$ cat config.mk
export PLATFORM = ihp-sg13g2
export DESIGN_NAME = paicore_link_echo
export DESIGN_NICKNAME = d
export VERILOG_FILES = /design/src/rtl/paicore_link_echo.sv
export SDC_FILE = /design/constraint.sdc
export NUM_CORES = 2
export LEC_CHECK = 0
export BUFFER_PORTS_ARGS = -buffer_cell sg13g2_buf_2
export CELL_PAD_IN_SITES_DETAIL_PLACEMENT = 1
export CELL_PAD_IN_SITES_GLOBAL_PLACEMENT = 1
export CORE_ASPECT_RATIO = 0.7
export CORE_MARGIN = 25
export CORE_UTILIZATION = 56
export CTS_BUF_LIST = sg13g2_buf_8
export CTS_CLUSTER_DIAMETER = 40
export DETAILED_ROUTE_END_ITERATION = 10
export GPL_TIMING_DRIVEN = 0
export PLACE_DENSITY = 0.89
export SETUP_SLACK_MARGIN = 0.1
export SYNTH_ARGS = -nofsm -noshare
export SYNTH_HDL_FRONTEND = slang
export SYNTH_SLANG_ARGS = --single-unit
export TNS_END_PERCENT = 20
$ cat constraint.sdc
create_clock -name aclk -period 6 [get_ports aclk]
set_input_delay 1.2 -clock aclk [delete_from_list [all_inputs] [get_ports aclk]]
set_output_delay 1.2 -clock aclk [all_outputs]
set_load 0.02 [all_outputs]
$ cat src/rtl/paicore_link_echo.sv
`default_nettype none
// ============================================================================
// Module   : paicore_link_echo
// Brief    : Per-channel 4-phase link responder -> FIFO -> link initiator echo,
//            standing in for the PAICORE chip on the parallel link interface.
// Revision : 1.0
// ============================================================================
module paicore_link_echo #(
    parameter int Channel    = 16,
    parameter int FIFO_DEPTH = 4
) (
    input  logic                  aclk,
    input  logic                  aresetn,
    input  logic                  i_enable,
    input  logic [Channel-1:0]    in_request,
    input  logic [Channel*32-1:0] in_din,
    output logic [Channel-1:0]    in_acknowledge,
    output logic [Channel-1:0]    out_request,
    output logic [Channel*32-1:0] out_dout,
    input  logic [Channel-1:0]    out_acknowledge,
    output logic [31:0]           o_frame_cnt,
    output logic                  o_busy
);

    localparam int AW = $clog2(FIFO_DEPTH);
    localparam int CW = AW + 1;
    localparam logic [CW-1:0] C_FULL = CW'(FIFO_DEPTH);

    typedef enum logic {
        R_IDLE = 1'b0,
        R_ACK  = 1'b1
    } r_state_t;

    typedef enum logic [1:0] {
        T_IDLE = 2'd0,
        T_REQ  = 2'd1,
        T_WAIT = 2'd2
    } t_state_t;

    logic [Channel-1:0] w_push;
    logic [Channel-1:0] w_busy_nxt;
    logic [31:0]        w_npush;
    logic [31:0]        r_frame_cnt;
    logic               r_busy;

    for (genvar c = 0; c < Channel; c++) begin : g_ch
        r_state_t      r_rstate, w_rstate_nxt;
        t_state_t      r_tstate, w_tstate_nxt;
        logic [31:0]   r_mem [FIFO_DEPTH];
        logic [AW-1:0] r_wptr, r_rptr;
        logic [CW-1:0] r_count, w_count_nxt;
        logic          w_full, w_empty, w_push_ch, w_pop;
        logic          r_ack, r_req;
        logic [31:0]   r_dout;

        assign w_full  = (r_count == C_FULL);
        assign w_empty = (r_count == '0);

        always_comb begin
            w_rstate_nxt = r_rstate;
            w_push_ch    = 1'b0;
            case (r_rstate)
                R_IDLE: begin
                    if (in_request[c] && i_enable && !w_full) begin
                        w_push_ch    = 1'b1;
                        w_rstate_nxt = R_ACK;
                    end
                end
                R_ACK: begin
                    if (!in_request[c]) begin
                        w_rstate_nxt = R_IDLE;
                    end
                end
                default: w_rstate_nxt = R_IDLE;
            endcase
        end

        always_comb begin
            w_tstate_nxt = r_tstate;
            w_pop        = 1'b0;
            case (r_tstate)
                T_IDLE: begin
                    if (!w_empty) begin
                        w_pop        = 1'b1;
                        w_tstate_nxt = T_REQ;
                    end
                end
                T_REQ: begin
                    if (out_acknowledge[c]) begin
                        w_tstate_nxt = T_WAIT;
                    end
                end
                T_WAIT: begin
                    if (!out_acknowledge[c]) begin
                        w_tstate_nxt = T_IDLE;
                    end
                end
                default: w_tstate_nxt = T_IDLE;
            endcase
        end

        always_comb begin
            w_count_nxt = r_count;
            case ({w_push_ch, w_pop})
                2'b10:   w_count_nxt = r_count + 1'b1;
                2'b01:   w_count_nxt = r_count - 1'b1;
                default: w_count_nxt = r_count;
            endcase
        end

        always_ff @(posedge aclk or negedge aresetn) begin
            if (!aresetn) begin
                r_rstate <= R_IDLE;
                r_tstate <= T_IDLE;
                r_wptr   <= '0;
                r_rptr   <= '0;
                r_count  <= '0;
                r_ack    <= 1'b0;
                r_req    <= 1'b0;
                r_dout   <= '0;
            end else begin
                r_rstate <= w_rstate_nxt;
                r_tstate <= w_tstate_nxt;
                r_count  <= w_count_nxt;
                r_ack    <= (w_rstate_nxt == R_ACK);
                r_req    <= (w_tstate_nxt == T_REQ);
                if (w_push_ch) begin
                    r_wptr <= r_wptr + 1'b1;
                end
                if (w_pop) begin
                    r_rptr <= r_rptr + 1'b1;
                    r_dout <= r_mem[r_rptr];
                end
            end
        end

        // Storage carries no reset; validity is tracked by the pointers/count.
        always_ff @(posedge aclk) begin
            if (w_push_ch) begin
                r_mem[r_wptr] <= in_din[32*c +: 32];
            end
        end

        assign w_push[c]              = w_push_ch;
        assign w_busy_nxt[c]          = (w_count_nxt != '0) || (w_rstate_nxt != R_IDLE) ||
                                        (w_tstate_nxt != T_IDLE);
        assign in_acknowledge[c]      = r_ack;
        assign out_request[c]         = r_req;
        assign out_dout[32*c +: 32]   = r_dout;
    end

    always_comb begin
        w_npush = '0;
        for (int i = 0; i < Channel; i++) begin
            w_npush = w_npush + 32'(w_push[i]);
        end
    end

    // Busy is registered from next-state values so it tracks the live state exactly.
    always_ff @(posedge aclk or negedge aresetn) begin
        if (!aresetn) begin
            r_frame_cnt <= '0;
            r_busy      <= 1'b0;
        end else begin
            r_frame_cnt <= r_frame_cnt + w_npush;
            r_busy      <= |w_busy_nxt;
        end
    end

    assign o_frame_cnt = r_frame_cnt;
    assign o_busy      = r_busy;

endmodule
`default_nettype wire
Word-level counts from Yosys, hierarchy flattened. Memory sizes are Yosys's and may differ from the RTL's. A register that Yosys moved wholly into a read port is not among the register bits. Index checks and enable logic that the tools add are counted.

Register bits: 209. Memory bits (writable): 2048. Bits of input ports: 547. Word-level logic and storage cells: 675. Memories kept: 16.

$add $sub $neg: 80. Equal/unequal tests: 96. Multiplexer cells: 208. Bitwise logic cells: 16. Reduce and logical (&&, ||, !) cells: 161.

Memories: g_ch[0].r_mem (words 4, width 32, rd ports 1, clocked after Yosys merged registers in 1, write ports 1, line 49) `logic [31:0] r_mem [FIFO_DEPTH];`; g_ch[10].r_mem (words 4, width 32, rd ports 1, clocked after Yosys merged registers in 1, write ports 1, line 49); g_ch[11].r_mem (words 4, width 32, rd ports 1, clocked after Yosys merged registers in 1, write ports 1, line 49); g_ch[12].r_mem (words 4, width 32, rd ports 1, clocked after Yosys merged registers in 1, write ports 1, line 49); g_ch[13].r_mem (words 4, width 32, rd ports 1, clocked after Yosys merged registers in 1, write ports 1, line 49); g_ch[14].r_mem (words 4, width 32, rd ports 1, clocked after Yosys merged registers in 1, write ports 1, line 49); +10 memories.

Operators by type and width (count): $mux 1 (112); $eq 2x1->1 const B (48); $mux 2 (48); $pmux 2 s3 (16); $pmux 3 s2 (16); $add 2x1->2 const B (32); $eq 2x2->1 const B (32); $add 3x1->3 const B (16); $eq 3x3->1 const B (16); $logic_not 3->1 (16); $reduce_bool 3->1 (16); $sub 3x1->3 const B (16); $add 32x16->32 (1); $logic_and 1x1->1 (32); $logic_not 1->1 (32); $logic_not 2->1 (16); $logic_or 1x1->1 (32); $pmux 1 s2 (16); $reduce_bool 2->1 (16); $add 15x1->16 (1); $not 1->1 (16); $reduce_or 16->1 (1); $add 14x1->15 (1); $add 13x1->14 (1); 12 further kinds (12).

Depth between registers and ports, before layout.
Depth in word-level cells: 21. Gate-level depth with buffers: 20.

Worst setup path before layout. No wires, ideal clock.

Path type: input to register. From: input port i_enable. To: register r_frame_cnt[28], in the netlist o_frame_cnt[28]. Arrival time: 3080 ps. Required time: 5875 ps. Path slack: 2795 ps. Stages on the path: 18. Path buffers: 5. Cell sequence: buf_8 nand3b_1 a21oi_1 xnor2_1 xnor2_1 a21o_1 buf_1 or3_1 a21o_1 a21o_1 buf_1 nand3_1 a21oi_2 o21ai_1 buf_8 buf_16 nor4_2 xor2_1.

Cells in the longest elaborated chain, start to end: 20. Elaborated cells between the ends (all ways): 80. Those cells by class: add/sub (16); mux (32); reduce/logical (32).

Ends and longest elaborated chain: start: declaration (line 14) `input logic i_enable,`; $logic_and 1x1->1 (2 in a row) (line 64) `if (in_request[c] && i_enable && !w_full) begin`; $mux 1 (line 64); $mux 1 (line 62) `case (r_rstate)`; $add 1x1->2 (line 155) `w_npush = w_npush + 32'(w_push[i]);`; $add 2x1->3 (line 155); $add 3x1->4 (line 155); $add 4x1->5 (line 155); $add 5x1->6 (line 155); (+3 left out); $add 9x1->10 (line 155); $add 10x1->11 (line 155); $add 11x1->12 (line 155); $add 12x1->13 (line 155); $add 13x1->14 (line 155); $add 14x1->15 (line 155); $add 15x1->16 * (line 155); $add 32x16->32 * (line 165) `r_frame_cnt <= r_frame_cnt + w_npush;`; end signal: assignment (line 165); end: declaration (line 43) `logic [31:0] r_frame_cnt;`.

Mark *: on every way between the ends. The rest lies on a longest branch, timed or not. A chain may end at the register's enable or synchronous reset.

Worst setup path after layout. Same ends and word-level chain as after synthesis.

==> out/metrics.yaml <==
outcome: "finished, violations left"
violations: "max-fanout violations"
cts_max_path_buffers: 4
metal4_usage_pct: 0.969
grt_max_degree: 9
post-route-period-util_pct: 74.0
final_nets: 12000
synth_common_cells: "dfrbpq_1 (2753), mux2_1 (2562), buf_1 (1115)"
drtPass1Iterations: 5
synth_seq_cells: 2753
core_area_um2: 386000
seq_area_frac_synth_pct: 61.9
leakagePower_nw: 8760
synth_top_cells_by_area: "dfrbpq_1 (62%), mux2_1 (21%), mux4_1 (9.0%)"
wire_per_inst_um: 44.5
grt_usage_pct: 14.2
hpwl_mm: 403
via_per_inst: 6.30
cp.arrival_ns: 4.82
layout-drive-gt1-share_pct: 11.8
report.final.hold_viol_count: 0
setup_violations: 0
antenna_found_initial: 57
powerDensity_nw_per_um2: 290
worst-path-max-fanout: 8
cts_root_buffer: "buf_8"
cts_tree: "built"
die_area_um2: 455000
finalPower_mw: 74.7
fin_hold_ws_ns: 0.288
period_minus_slack_ns: 4.44
area_growth_syn_to_layout_pct: 18.2
ys_types: 35
yosysMostFrequentCell: "dfrbpq_1"
holdBufCountCts: 0
clkSlewWorstSetupHoldPaths_ns: 0.03
grt_pass1_wl_mm: 738
start_util_pct: 56.5
ctsResizeCount: 0
drv_cap: 0
drv_fanout: 1
num_rows: 137
synthesis.area_um2: 218000
io_pins: 1124
grt_pass1_vias: 81200
end_kind: "flip-flop"
synth_warnings: 1
remaining_drc_errors: 0
metal2_usage_pct: 34.8
slew_violations: 0
synth_top_cell_by_area: "dfrbpq_1"
drtIter0Drc: 4059
placed_area_um2: 242000
worstSetupPathType: "input pin to flip-flop"
skew_ns: 0.0324
top_usage_layer: "Metal2"
cts-buffers-inserted: 509
globalplace.congestion: 0.557
critPathLaunchType: "input pin"
synth.avg_cell_area_um2: 28.1
yosysTopAreaCellShare_pct: 61.9
routed_wl_mm: 522
dpl.cell_count: 10900
grt_overflow: 0
die_w_um: 795
peakVddDrop_uv: 4460
use_metal3_pct: 22.0
cts_max_level: 6
cts_setup_buffers: 0
postLayoutCellArea_um2: 257000
vias: 73900
synth_ff_type: "dfrbpq_1"
worstSetupStartpoint: "i_enable"
relSlewSlack_pct: 79.2
die_h_um: 572
hp-start: "o_frame_cnt[31]"
utilization_pct: 66.7
worst_slew_pin_slew_ns: 0.522
clock_sinks: 2753
nWellTaps: 0
ant_nets: 0
rr_startpoint: "g_ch[4].r_ack"
hold_path_class: "flip-flop to flip-flop"
clk_latency_ns: 0.52
port_buffers: 610
fmax_ghz: 0.225
rsz0062_at_grt: "false"
synth_cells: 7755
stdcell_count: 11700
cp.required_ns: 6.38
## area by class of cell
cell class / instances / area (µm²)
Clock buffer: 593 / 14000
Clock inverter: 220 / 1610
Tie cell: 2048 / 14900
Multi-Input combinational cell: 3809 / 74000
Timing Repair Buffer: 1108 / 9150
Inverter: 41 / 223
Fill cell: 20300 / 128000
Sequential cell: 2753 / 135000
Buffer: 1151 / 8680
Antenna cell: 15 / 81.6
## path summary, 6_finish.rpt
| check | endpoint | slack [ns] | cells past startpoint |
|---|---|---|---|
| min in group asynchronous | g_ch[8].r_dout[1] | 1.65 | 3 |
| worst min-delay path | o_frame_cnt[31] | 0.29 | 1 |
| worst max-delay path | o_frame_cnt[28] | 1.56 | 22 |
| worst min register to register | o_frame_cnt[31] | 0.29 | 1 |
| max in group asynchronous | g_ch[10].r_count[1] | 3.19 | 7 |
| worst max register to register | o_frame_cnt[28] | 2.38 | 20 |
## registers in the layout (all words and copies together), names as in the netlist
register and count:
g_ch.r_ack 16, g_ch.r_req 6, g_ch.r_rptr 32, g_ch.r_wptr 32, g_ch.r_dout 512, g_ch.r_count 48, g_ch.r_mem 2048, o_busy 1
g_ch.r_tstate 26, o_frame_cnt 32
## metrics by stage
step                      TNS [ns]  setup WS, ns
after floorplan                  0          2.79
after global placement    -3611.71         -6.26
after detailed placement         0         0.986
after CTS                        0          1.64
after global routing             0          1.35
final                            0          1.56
## worst max-delay path: stages
cell,delay [ns]
buf_8,0.07
buf_16,0.07
buf_1,0.26
nand3b_1,0.17
a21oi_1,0.17
buf_2,0.13
buf_1,0.29
xnor2_1,0.41
a21o_1,0.24
buf_1,0.13
or3_1,0.11
a21o_1,0.12
a21o_1,0.10
buf_1,0.09
nand3_1,0.14
a21oi_2,0.08
o21ai_1,0.22
buf_8,0.16
buf_16,0.08
buf_1,0.20
nor4_2,0.21
xor2_1,0.16
## per-layer routing
metal | wire (µm) | share of wire (%)
Metal2 | 281000 | 54
Metal3 | 222000 | 43
Metal4 | 17400 | 3.3
Metal5 | 1070 | 0.21
## cell families after synthesis
kind of cell              synth area share [%]
AOI/OAI and AO/OA                        0.608
and+or+nand+nor                           1.86
DFF                                       61.9
muxes                                     30.3
xor gates and xnor gates                  1.22
other                                  0.00333
buffers and inverters                     4.09
## layout by cell type, fill, tap and decap left out, types with 3 or more instances in the layout
cell	count
a21oi_2	6
o21ai_1	30
inv_2	85
nor4_2	8
inv_1	135
a21oi_1	48
and4_1	6
buf_8	600
or4_1	6
nand3_1	41
buf_16	3
buf_2	626
antennanp	15
mux2_1	2562
buf_1	1613
nand4_1	10
mux4_1	512
a22oi_1	3
nand3b_1	36
a21o_1	38
xnor2_1	108
nor3_1	74
inv_8	5
xor2_1	75
nand2b_1	13
nor2_2	3
dfrbpq_1	2753
and2_1	28
nor4_1	24
nor2b_1	10
or2_1	21
nor2_1	78
tiehi	2048
inv_4	36
buf_4	10
or3_1	14
nand2_1	52
## power by group
part	internal, mW	switching [mW]
sequential	37.3	3.41
combinational	11.9	9.19
clock	7.44	5.41
Power figures use the tool's default switching activity.
